[src/rtl/branch_pred_ctrl.sv]
// -----------------------------------------------------------------------------
// branch_pred_ctrl
//
// Fetch-side next-PC controller. It owns a direct-mapped branch target buffer
// (valid, tag, target, 2-bit saturating counter per entry) that is looked up
// combinationally with the fetch PC. It also resolves execute-stage branches
// against the prediction that travelled down the pipe with them. From these it
// produces the 3-bit select code for the next-PC mux and the candidate
// addresses that mux needs.
//
// Ports
//   clk, rst          rising-edge clock, asynchronous active-high reset
//   if_pc             PC currently in fetch (lookup address)
//   hazard_stall      stall request from the hazard unit
//   ex_valid          execute instruction is live
//   ex_is_branch      execute instruction is a conditional branch / JAL
//   ex_pc             PC of the execute instruction (update address)
//   ex_taken          resolved direction
//   ex_target         resolved target
//   ex_pred_taken     prediction that was made for this instruction at fetch
//   pc_sel            next-PC mux select (PCMUX_* code)
//   predicted_target  BTB target for if_pc, 0 on miss
//   corr_pc4          ex_pc + 4, fall-through correction address
//   pred_taken        fetch-stage prediction, piped to execute
//   flush             squash IF/ID and ID/EX this cycle
//
// There is no handshake here. Every input is sampled each cycle. A BTB
// update happens on any rising edge where ex_valid && ex_is_branch is high.
// -----------------------------------------------------------------------------

`ifndef PCMUX_CURR_PC4
`define PCMUX_CURR_PC4 3'd0
`endif
`ifndef PCMUX_BRANCH
`define PCMUX_BRANCH   3'd1
`endif
`ifndef PCMUX_CORR_PC4
`define PCMUX_CORR_PC4 3'd2
`endif
`ifndef PCMUX_HAZARD
`define PCMUX_HAZARD   3'd3
`endif
`ifndef PCMUX_PRED_TGT
`define PCMUX_PRED_TGT 3'd4
`endif

module branch_pred_ctrl #(
  parameter int INDEX_BITS = 4,
  parameter int TAG_BITS   = 32 - 2 - INDEX_BITS
) (
  input  logic        clk,
  input  logic        rst,
  input  logic [31:0] if_pc,
  input  logic        hazard_stall,
  input  logic        ex_valid,
  input  logic        ex_is_branch,
  input  logic [31:0] ex_pc,
  input  logic        ex_taken,
  input  logic [31:0] ex_target,
  input  logic        ex_pred_taken,
  output logic [2:0]  pc_sel,
  output logic [31:0] predicted_target,
  output logic [31:0] corr_pc4,
  output logic        pred_taken,
  output logic        flush
);

  localparam int ENTRIES = 1 << INDEX_BITS;

  // BTB storage. Only valid and ctr are reset. A stale tag/target is never
  // observed while its valid bit is clear.
  logic [ENTRIES-1:0]  valid_q;
  logic [1:0]          ctr_q [ENTRIES];
  logic [TAG_BITS-1:0] tag_q [ENTRIES];
  logic [31:0]         tgt_q [ENTRIES];

  logic [INDEX_BITS-1:0] if_idx, ex_idx;
  logic [TAG_BITS-1:0]   if_tag, ex_tag;
  logic                  if_hit, ex_hit;
  logic                  ex_upd;
  logic                  mis_nt, mis_t;
  logic                  lookup_taken;

  // Instruction PCs are word aligned, so the low two bits carry no information.
  logic unused_pc_bits;
  assign unused_pc_bits = ^{if_pc[1:0], ex_pc[1:0]};

  assign if_idx = if_pc[INDEX_BITS+1:2];
  assign if_tag = if_pc[31:INDEX_BITS+2];
  assign ex_idx = ex_pc[INDEX_BITS+1:2];
  assign ex_tag = ex_pc[31:INDEX_BITS+2];

  // Lookup reads the registered table. A same-cycle update therefore
  // becomes visible only on the following cycle.
  assign if_hit       = valid_q[if_idx] && (tag_q[if_idx] == if_tag);
  assign lookup_taken = if_hit && ctr_q[if_idx][1];
  assign ex_hit       = valid_q[ex_idx] && (tag_q[ex_idx] == ex_tag);
  assign ex_upd       = ex_valid && ex_is_branch;

  // A taken branch is a missed-taken redirect in three cases: it was not
  // predicted taken, the prediction came from an entry that has since been
  // replaced, or the stored target no longer matches the resolved target.
  assign mis_nt = ex_upd && ex_taken &&
                  (!ex_pred_taken || !ex_hit || (tgt_q[ex_idx] != ex_target));
  assign mis_t  = ex_upd && !ex_taken && ex_pred_taken;

  assign corr_pc4 = ex_pc + 32'd4;

  always_comb begin
    pc_sel           = `PCMUX_CURR_PC4;
    pred_taken       = 1'b0;
    flush            = 1'b0;
    predicted_target = 32'd0;
    if (!rst) begin
      flush            = mis_nt || mis_t;
      predicted_target = if_hit ? tgt_q[if_idx] : 32'd0;
      // The fetched instruction is squashed on a flush, so its prediction is
      // dropped rather than carried down the pipe.
      pred_taken       = lookup_taken && !(mis_nt || mis_t);
      if (mis_nt)            pc_sel = `PCMUX_BRANCH;
      else if (mis_t)        pc_sel = `PCMUX_CORR_PC4;
      else if (hazard_stall) pc_sel = `PCMUX_HAZARD;
      else if (lookup_taken) pc_sel = `PCMUX_PRED_TGT;
      else                   pc_sel = `PCMUX_CURR_PC4;
    end
  end

  // Valid bits and direction counters.
  always_ff @(posedge clk or posedge rst) begin
    if (rst) begin
      valid_q <= '0;
      for (int i = 0; i < ENTRIES; i++) ctr_q[i] <= 2'b00;
    end else if (ex_upd) begin
      if (ex_hit) begin
        if (ex_taken) begin
          if (ctr_q[ex_idx] != 2'b11) ctr_q[ex_idx] <= ctr_q[ex_idx] + 2'b01;
        end else begin
          if (ctr_q[ex_idx] != 2'b00) ctr_q[ex_idx] <= ctr_q[ex_idx] - 2'b01;
        end
      end else if (ex_taken) begin
        // Allocate as weakly taken. This replaces any aliasing entry.
        valid_q[ex_idx] <= 1'b1;
        ctr_q[ex_idx]   <= 2'b10;
      end
    end
  end

  // Tag and target. Both are written on every taken resolution. On a hit the
  // tag write is a no-op and the target tracks the latest destination.
  always_ff @(posedge clk) begin
    if (ex_upd && ex_taken) begin
      tag_q[ex_idx] <= ex_tag;
      tgt_q[ex_idx] <= ex_target;
    end
  end

endmodule
[config.mk]
export PLATFORM = asap7
export DESIGN_NAME = branch_pred_ctrl
export DESIGN_NICKNAME = d
export VERILOG_FILES = /design/src/rtl/branch_pred_ctrl.sv
export SDC_FILE = /design/constraint.sdc
export NUM_CORES = 1
export LEC_CHECK = 0
export ABC_AREA = 0
export BUFFER_PORTS_ARGS = -buffer_cell BUFx2_ASAP7_75t_R
export CAP_MARGIN = 20
export CORE_MARGIN = 2.5
export CORE_UTILIZATION = 50
export CORNER = BC
export DETAILED_ROUTE_END_ITERATION = 8
export PLACE_DENSITY = 0.71
export SLEW_MARGIN = 10
export SYNTH_ARGS = -nofsm -noshare
export SYNTH_HDL_FRONTEND = slang
export SYNTH_SLANG_ARGS = --single-unit
[constraint.sdc]
# times in ps, capacitances in fF
create_clock -name clk -period 640 [get_ports clk]
set_clock_uncertainty 5 [all_clocks]
set_input_delay 0 -clock clk [delete_from_list [all_inputs] [get_ports clk]]
set_output_delay 0 -clock clk [all_outputs]
set_load 0.5 [all_outputs]
==> flow_summary.json, run 1 <==
{
  "min_path_type": "in -> async",
  "post-route-min-period_ps": 563,
  "ctsResizeCount": 0,
  "fmax_mhz": 1780,
  "yosys-top-cells-count": "NAND2x1 (1064), DFFHQNx1 (928), OA211x2 (915), AO21x1 (907), INVx1 (694)",
  "seq_power_share_pct": 46.6,
  "crit_path_end_kind": "primary output",
  "path_max_fanout": 83,
  "status": "finished with violations",
  "slowest_stage": "OA211x2",
  "ys_ff_latch": 976,
  "finalCritPeriodShare_pct": 88.0,
  "slew_headroom_pct": -7.93,
  "cts-buffers-inserted": 52,
  "detailroute.via_count": 69400,
  "clkPwrFrac_pct": 27.0,
  "ys_seq_area_share_pct": 33.7,
  "async_reset_ff_share_pct": 4.92,
  "via_per_inst": 8.81,
  "core_um2": 1700,
  "path_class": "in -> out",
  "violations": "max-slew violations",
  "start_util_pct": 50.5,
  "cts_max_level": 2,
  "ff_latch_area_um2": 289,
  "yosys.area.top_type": "DFFHQNx1",
  "p_per_area_nw_per_um2": 7750,
  "clock_latency_ps": 92,
  "floorplan.io_pins": 172,
  "tritoncts": "done",
  "ir_drop_uv": 3420,
  "multi_input_area_um2": 484,
  "postRouteAntennaNets": 0,
  "grt_usage_pct": 13.4,
  "dp.final_hpwl_mm": 14.4,
  "drtIter0Drc": 2073,
  "startpoint_type": "primary input",
  "detail_route.wl_per_cell_um": 3.22,
  "synth.cell_area_um2": 858,
  "synth_cell_types": 44,
  "grt_max_degree": 153,
  "p_sw_share_pct": 29.4,
  "rsz0062_at_grt": "false",
  "grt_pass1_wl_mm": 36.0,
  "cp.required_ps": 635,
  "drv_slew": 61,
  "avgSynthCellArea_um2": 0.116,
  "cpPeakStageDelay_ps": 78,
  "cts_setup_buffers": 0,
  "area_growth_pct": 4.85,
  "cts_root_buf": "BUFx8",
  "startpoint": "if_pc[3]",
  "wirelength_mm": 25.4,
  "synthCells": 7372,
  "cp.arrival_ps": 558,
  "yosys_warnings": 1,
  "dr.pass1.iters": 5,
  "drive_above_1_share_pct": 33.7,
  "setup_viol": 0,
  "fillers": 9044,
  "drc": 0,
  "final_util_pct": 53.0,
  "diodes": 0,
  "yosysTopAreaCellShare_pct": 31.5,
  "finalNetCount": 7552,
  "p_comb_share_pct": 26.5,
  "p_int_mw": 4.92,
  "p_total_mw": 6.97,
  "grt_pass1_vias": 58800,
  "cp_cell_sequence": "BUFx8, BUFx16f, OA211x2, OR3x1, AND3x1, NOR2x1, OA22x2, AND5x1, AND5x1, AND4x1, BUFx3, AND3x1, BUFx2",
  "die_h_um": 46.4,
  "die_width_um": 46.4,
  "worstMarginPinSlew_ps": 345,
  "total_leakage_power_nw": 590,
  "place_congestion": 0.595,
  "clock_sinks": 976,
  "cts_max_path_buffers": 3,
  "synth.area.top_cells": "DFFHQNx1 (32%), OA211x2 (12%), NAND2x1 (11%)",
  "synthFlopType": "DFFHQNx1",
  "switchingPower_mw": 2.05,
  "yosysMostFrequentCell": "NAND2x1",
  "dieArea_um2": 2150,
  "clk_pin_slew_ps": 15,
  "hold_viol": 0,
  "io_buffers": 165,
  "num_rows": 152,
  "worstReg2RegStart": "tag_q[7][3]",
  "grt-ovfl-total": 0,
  "finalSetupTns_ps": 0,
  "cap_violations": 0
}
==> power by group through the flow <==
stage          combinational (mW)  sequential, mW  clock [mW]
2_1_floorplan                1.57            3.30           0
3_3_place_gp                 1.72            3.32           0
3_5_place_dp                 1.73            3.32           0
4_1_cts                      1.82            3.25        1.87
5_1_grt                      1.91            3.27        1.94
6_report                     1.85            3.25        1.88
==> routing by layer <==
metal	up-vias	GRT usage (%)	wire, µm
M1	25000	-	-
M2	37900	31.4	8600
M3	5932	28.2	12300
M4	452	3.18	3780
M5	11	2.20	627
M6	2	0	5
M7	-	0	2
==> worst max-delay path: cells and delay by family <==
kind | cells | cell delay (ps)
AOI/OAI and AO/OA | 2 | 97
and+or+nand+nor | 7 | 195
buffers and inverters | 4 | 124
==> path summary, 6_finish.rpt <==
check | to | slack [ps] | cells after the start
min in group clk | tgt_q[14][21] | 5 | 7
worst max register to register | ctr_q[0] | 214 | 10
worst max-delay path | predicted_target[22] | 77 | 13
worst min-delay path | ctr_q[7] | 0.2 | 7
max in group asynchronous | ctr_q[15] | 561 | 8
worst min register to register | ctr_q[22] | 34 | 1
==> kinds of logic after synthesis <==
group	Yosys count	share of synthesized area, %
AO/OA/AOI/OAI	2194	26.8
XOR/XNOR	78	1.46
flip-flops	976	33.7
AND/OR/NAND/NOR	2691	28.1
other	1	0.00510
buffers and inverters	1431	9.94
adder cells (fa/ha/maj)	1	0.0238
==> stage by stage <==
stage	std cells	hold slack, ps	instance area (µm²)	setup WS (ps)
2_1_floorplan	7419	-1.44	860	307
3_3_place_gp	7342	-4.99	841	110
3_5_place_dp	7344	-4.99	842	104
4_1_cts	7862	0.0281	897	103
5_1_grt	7870	1.12	899	92.2
6_report	7870	0.239	899	76.8
==> sequential cells by signal, summed over array words and instances (netlist names) <==
signal / count
valid_q: 16
tag_q: 416
ctr_q: 32
tgt_q: 512
==> area by class of cell <==
cell class,count,share of cell area (%)
flip-flops and latches,976,32.1
clock inverters,11,0.159
clock buffers,84,2.51
tie cells,48,0.233
well taps,381,1.24
multi-input cells,4964,53.9
repair buffers,710,6.49
inverters,696,3.40
==> cells in the final DEF (no fill, tap or decap), types with 7 or more instances in the layout <==
| cell | n |
|---|---|
| BUFx8 | 9 |
| NOR2x1 | 502 |
| AOI211x1 | 9 |
| BUFx2 | 586 |
| OR4x1 | 70 |
| TIEHIx1 | 48 |
| NAND2x1 | 1061 |
| OA33x2 | 46 |
| OR3x1 | 349 |
| BUFx16f | 59 |
| OR2x2 | 8 |
| AOI21x1 | 10 |
| AND4x1 | 70 |
| DFFASRHQNx1 | 48 |
| OA21x2 | 218 |
| OAI21x1 | 37 |
| AO21x1 | 907 |
| OA211x2 | 915 |
| XNOR2x2 | 64 |
| INVx1 | 690 |
| DFFHQNx1 | 928 |
| OR3x2 | 7 |
| BUFx12 | 8 |
| BUFx4f | 13 |
| AND3x1 | 144 |
| BUFx3 | 76 |
| AND2x2 | 409 |
| BUFx6f | 36 |
| INVx3 | 10 |
| AND3x2 | 8 |
| OAI22x1 | 21 |
| NOR3x1 | 33 |
| XOR2x2 | 13 |
| OR5x1 | 8 |
==> repair_timing <==
item	4_1_cts	5_1_grt
hold buffers	423	0
setup endpoints to repair	0	0
endpoints found under the hold margin	1010	0
Power figures use the tool's default switching activity.
==> run 2: changes to the inputs <==
==> constraint.sdc (replaced) <==
# times in ps, capacitances in fF
create_clock -name clk -period 643 [get_ports clk]
set_clock_uncertainty 5 [all_clocks]
set_input_delay 0 -clock clk [delete_from_list [all_inputs] [get_ports clk]]
set_output_delay 0 -clock clk [all_outputs]
set_load 0.5 [all_outputs]
==> flow_summary.json, run 2 (synthesized netlist as in run 1, its figures left out) <==
{
  "rsz0062_at_grt": "false",
  "area_growth_pct": 4.78,
  "r2r_cells": 11,
  "clock_sinks": 976,
  "fin_cells": 7873,
  "drtIter0Drc": 1884,
  "use_m2_pct": 32.2,
  "layout_commonest_cell": "NAND2x1",
  "dp_cells": 7327,
  "via_per_inst": 8.78,
  "grt.busiest_layer": "M2",
  "grt_max_degree": 127,
  "violations": "max-slew violations",
  "min_from": "ex_pc[1]",
  "largest_reg_flops": 512,
  "post-route-min-period_ps": 530,
  "crit_end": "pc_sel[2]",
  "r2r_slack_ps": 247,
  "cp.required_ps": 638,
  "drive_above_1_share_pct": 33.8,
  "path_class": "in -> out",
  "min_path_type": "in -> out",
  "grt_pass1_vias": 58000,
  "setup_viol": 0,
  "die_width_um": 46.4,
  "wirelength_mm": 25.2,
  "cts_max_path_buffers": 3,
  "diodes": 0,
  "finalCritPeriodShare_pct": 82.4,
  "finalSetupTns_ps": 0,
  "cts_root_buf": "BUFx8",
  "worstMarginPinSlew_ps": 380,
  "clock_latency_ps": 89,
  "layout_common_cells": "NAND2x1 (1061), DFFHQNx1 (928), OA211x2 (915), AO21x1 (907), INVx1 (690)",
  "startpoint_type": "primary input",
  "grtUsagem4_pct": 3.20,
  "grt-ovfl-total": 0,
  "r2r-end": "ctr_q[14]",
  "num_rows": 152,
  "cts_setup_buffers": 0,
  "drv_slew": 130,
  "grt_usage_pct": 13.4,
  "ctsResizeCount": 0,
  "detailroute.via_count": 69100,
  "startpoint": "ex_pc[3]",
  "place_congestion": 0.598,
  "dieArea_um2": 2150,
  "hold_depth": 1,
  "status": "finished with violations",
  "detail_route.wl_per_cell_um": 3.20,
  "dr.pass1.iters": 6,
  "die_h_um": 46.4,
  "core_um2": 1700,
  "fmax_mhz": 1890,
  "postRouteAntennaNets": 0,
  "start_util_pct": 50.5,
  "worstReg2RegStart": "tag_q[6][3]",
  "hold_buffers": 440,
  "regMostFlops": "tgt_q",
  "cap_violations": 0,
  "hold_viol": 0,
  "drc": 0,
  "io_buffers": 165,
  "dp.final_hpwl_mm": 14.0,
  "slew_headroom_pct": -18.8,
  "cts_max_level": 2,
  "floorplan.io_pins": 172,
  "path_max_fanout": 106,
  "use_m3_pct": 27.5,
  "finalNetCount": 7555,
  "largestRegisters": "tgt_q x512, tag_q x416, ctr_q x32",
  "cp.arrival_ps": 525,
  "ir_drop_uv": 3220,
  "tritoncts": "done",
  "crit_path_end_kind": "primary output",
  "p_per_area_nw_per_um2": 7640,
  "total_leakage_power_nw": 590,
  "cts-buffers-inserted": 51,
  "grt_pass1_wl_mm": 35.8
}
-- run 2: cell count changes in the layout (fill, tap and decap cells not counted), moves of 2 or more --
cell and change:
BUFx2 +22, BUFx4f -6, BUFx12 +3, BUFx3 -24, INVx6 +2, BUFx6f +9, BUFx24 -3
-- run 2: area by class of cell --
cell class / instances / area (µm²)
tie: 48 / 2.10
fill: 8846 / 799
sequential: 976 / 289
inverter: 696 / 30.6
tap: 381 / 11.1
clock inverter: 14 / 1.52
multi-input combinational: 4964 / 484
clock buffer: 80 / 20.8
timing repair buffer: 714 / 59.4
-- run 2: report_power, final --
part	switching, mW	internal, mW	total [mW]
combinational	0.823	1.02	1.84
clock	0.865	0.925	1.79
sequential	0.346	2.89	3.23
-- run 2: per-layer routing --
metal / up-vias / wire [µm]
M7: - / 0
M6: 0 / 8
M5: 6 / 488
M4: 389 / 3920
M3: 5881 / 12100
M2: 37800 / 8670
M1: 25000 / -
-- run 2: worst max-delay path: stages --
cell and delay [ps]:
BUFx8 23, BUFx6f 34, BUFx6f 28, OA211x2 75
OA33x2 30, AND2x2 17, XNOR2x2 23, AND4x1 26
AND5x1 31, AND4x1 30, AO31x2 25, AND5x1 31
BUFx2 14
-- run 2: per-stage QoR --
step	hold slack, ps	power, mW	cell area [µm²]	utilization (%)	setup slack, ps
6_report	5.34	6.87	899	52.9	113
5_1_grt	4.05	7.00	899	52.9	129
4_1_cts	0.0117	6.83	895	52.7	170
3_5_place_dp	-4.99	5.03	841	49.5	154
3_3_place_gp	-4.99	5.01	841	49.5	156
2_1_floorplan	-1.44	4.84	860	-	310
-- run 2: how the worst min path moves through the flow --
stage / endpoint / slack [ps]
floorplan: flush / -1
global placement: corr_pc4[0] / -5
detailed placement: corr_pc4[0] / -5
CTS: tgt_q[12][9] / 0.01
global route: tgt_q[11][5] / 4
finish: corr_pc4[1] / 5
==> run 3: changes to the inputs <==
--- a/config.mk
+++ b/config.mk
@@ -5,7 +5,7 @@
 export SDC_FILE = /design/constraint.sdc
 export NUM_CORES = 1
 export LEC_CHECK = 0
-export ABC_AREA = 0
+export ABC_AREA = 1
 export BUFFER_PORTS_ARGS = -buffer_cell BUFx2_ASAP7_75t_R
 export CAP_MARGIN = 20
 export CORE_MARGIN = 2.5
==> constraint.sdc (replaced) <==
# times in ps, capacitances in fF
create_clock -name clk -period 500 [get_ports clk]
set_clock_uncertainty 5 [all_clocks]
set_input_delay 0 -clock clk [delete_from_list [all_inputs] [get_ports clk]]
set_output_delay 0 -clock clk [all_outputs]
set_load 0.5 [all_outputs]
==> flow_summary.json, run 3 <==
{
  "grt_usage_pct": 13.5,
  "largestRegisters": "tgt_q x512, tag_q x416, ctr_q x32",
  "r2r_slack_ps": 140,
  "routed.top_layer": "M6",
  "synth.area.top_cells": "DFFHQNx1 (30%), AO21x1 (17%), NOR2x1 (12%)",
  "cts_max_path_buffers": 3,
  "area_growth_pct": 6.32,
  "total_leakage_power_nw": 588,
  "p_comb_share_pct": 26.8,
  "switchingPower_mw": 2.93,
  "num_rows": 157,
  "yosys-top-cells-count": "AO21x1 (1788), NOR2x1 (1293), DFFHQNx1 (928), INVx1 (741), NAND2x1 (604)",
  "ir_drop_uv": 6230,
  "ctsResizeCount": 0,
  "layout_common_cells": "AO21x1 (1788), NOR2x1 (1292), DFFHQNx1 (928), INVx1 (737), NAND2x1 (594)",
  "wirelength_mm": 26.6,
  "cts_setup_buffers": 0,
  "violations": "max-slew violations",
  "crit_path_end_kind": "primary output",
  "cts_root_buf": "BUFx16f",
  "p_sw_share_pct": 30.3,
  "dp_cells": 8014,
  "cap_violations": 0,
  "cp.arrival_ps": 444,
  "seq_power_share_pct": 43.1,
  "tritoncts": "done",
  "core_um2": 1810,
  "io_buffers": 165,
  "postRouteAntennaNets": 0,
  "hold_buffers": 409,
  "yosysTopAreaCellShare_pct": 29.6,
  "clock_sinks": 976,
  "synth.cell_area_um2": 916,
  "start_util_pct": 50.6,
  "cts_max_level": 2,
  "die_width_um": 47.8,
  "p_per_area_nw_per_um2": 9920,
  "path_class": "in -> out",
  "detail_route.wl_per_cell_um": 3.13,
  "via_per_inst": 8.45,
  "post-route-min-period_ps": 449,
  "p_total_mw": 9.65,
  "clkPwrFrac_pct": 30.1,
  "dp.final_hpwl_mm": 16.2,
  "p_int_mw": 6.72,
  "dieArea_um2": 2280,
  "clock_latency_ps": 81,
  "fin_cells": 8521,
  "startpoint_type": "primary input",
  "die_h_um": 47.8,
  "m4_wirelength_mm": 3.96,
  "drv_slew": 55,
  "ys_seq_area_share_pct": 31.5,
  "path_max_fanout": 28,
  "grt_pass1_vias": 63300,
  "floorplan.io_pins": 172,
  "dr.pass1.iters": 6,
  "finalSetupTns_ps": 0,
  "regMostFlops": "tgt_q",
  "synthFlopType": "DFFHQNx1",
  "hold_viol": 0,
  "drtIter0Drc": 1359,
  "grt_pass1_wl_mm": 38.2,
  "rsz0062_at_grt": "false",
  "diodes": 0,
  "cp.required_ps": 495,
  "detailroute.via_count": 72000,
  "fmax_mhz": 2230,
  "synth_cell_types": 47,
  "synthCells": 7868,
  "largest_reg_flops": 512,
  "finalNetCount": 8188,
  "avgSynthCellArea_um2": 0.116,
  "place_congestion": 0.590,
  "slew_headroom_pct": -11.5,
  "async_reset_ff_share_pct": 4.92,
  "yosys_warnings": 1,
  "ys_ff_latch": 976,
  "setup_viol": 0,
  "drc": 0,
  "final_util_pct": 53.8,
  "layout_commonest_cell": "AO21x1",
  "status": "finished with violations",
  "worstMarginPinSlew_ps": 357,
  "min_path_type": "in -> out",
  "yosys.area.top_type": "DFFHQNx1",
  "m3WireLength_mm": 13.2,
  "wl_m2_mm": 8.83,
  "drive_above_1_share_pct": 18.4,
  "finalCritPeriodShare_pct": 89.8,
  "grt-ovfl-total": 0,
  "cts-buffers-inserted": 52,
  "grt_max_degree": 122,
  "yosysMostFrequentCell": "AO21x1"
}
-- run 3: changes by cell type after synthesis, sizes merged, moves of 139 or more --
| cell | previous run | this run |
|---|---|---|
| AND2 | 410 | 269 |
| AO21 | 907 | 1788 |
| AOI21 | 10 | 219 |
| AOI22 | 3 | 171 |
| NAND2 | 1064 | 614 |
| NAND3 | 2 | 141 |
| NOR2 | 502 | 1299 |
| OA211 | 915 | 2 |
| OAI21 | 37 | 310 |
| OR3 | 358 | 4 |
-- run 3: metrics by stage --
step           setup WS (ps)  cell area, µm²  hold WS, ps
2_1_floorplan            211             918        -1.42
3_3_place_gp            63.0             913        -4.99
3_5_place_dp            65.3             913        -4.99
4_1_cts                 70.5             973        0.205
5_1_grt                 41.8             973         5.93
6_report                50.8             973         5.37
-- run 3: cells by family after synthesis --
family                     share of synthesized area, %
AOI/OAI and AO/OA                                  32.3
and+or+nand+nor                                    25.9
buffers and inverters                              9.26
DFF                                                31.5
xor gates and xnor gates                          0.983
adders and majority gates                        0.0223
other                                           0.00478
-- run 3: layout make-up --
type                            instances  area (µm²)
Clock buffer                           87        29.5
Clock inverter                         11        1.21
Fill cell                            9407         837
Inverter                              746        32.9
Multi-Input combinational cell       5486         543
Sequential cell                       976         289
Tap cell                              393        11.5
Tie cell                               48        2.10
Timing Repair Buffer                  774        64.4
-- run 3: final timing paths --
path                               from  cells past startpoint          end
setup / recovery               ex_pc[3]                     17        flush
hold reg to reg             valid_q[14]                      1  valid_q[14]
setup reg to reg           tag_q[6][17]                     17     ctr_q[0]
max in group asynchronous           rst                     10    ctr_q[12]
min in group asynchronous           rst                      9    ctr_q[24]
hold / removal                 ex_pc[1]                      1  corr_pc4[1]
-- run 3: power by group through the flow --
stage               sequential (mW)  clock (mW)  combinational [mW]
global route                   4.19        2.97                2.68
floorplan                      4.21           0                2.21
detailed placement             4.25           0                2.45
CTS                            4.17        2.89                2.56
global placement               4.25           0                2.42
finish                         4.16        2.90                2.59
-- run 3: worst max-delay path: stages --
cell	delay [ps]
BUFx3	19
INVx3	51
NOR2x2	39
BUFx3	38
AOI22x1	32
AOI21x1	11
NOR2x1	11
NAND2x1	8
XOR2x2	25
NOR2x1	10
NAND2x1	17
NOR3x1	16
NAND2x1	13
OAI21x1	19
NAND3x1	32
AND2x2	18
BUFx2	12
-- run 3: per-layer routing --
metal / vias to the layer above / global-route usage (%)
M2: 39300 / 31.2
M1: 26300 / -
M5: 12 / 2.08
M6: 0 / 0.0107
M3: 5978 / 28.8
M7: - / 0
M4: 461 / 2.89
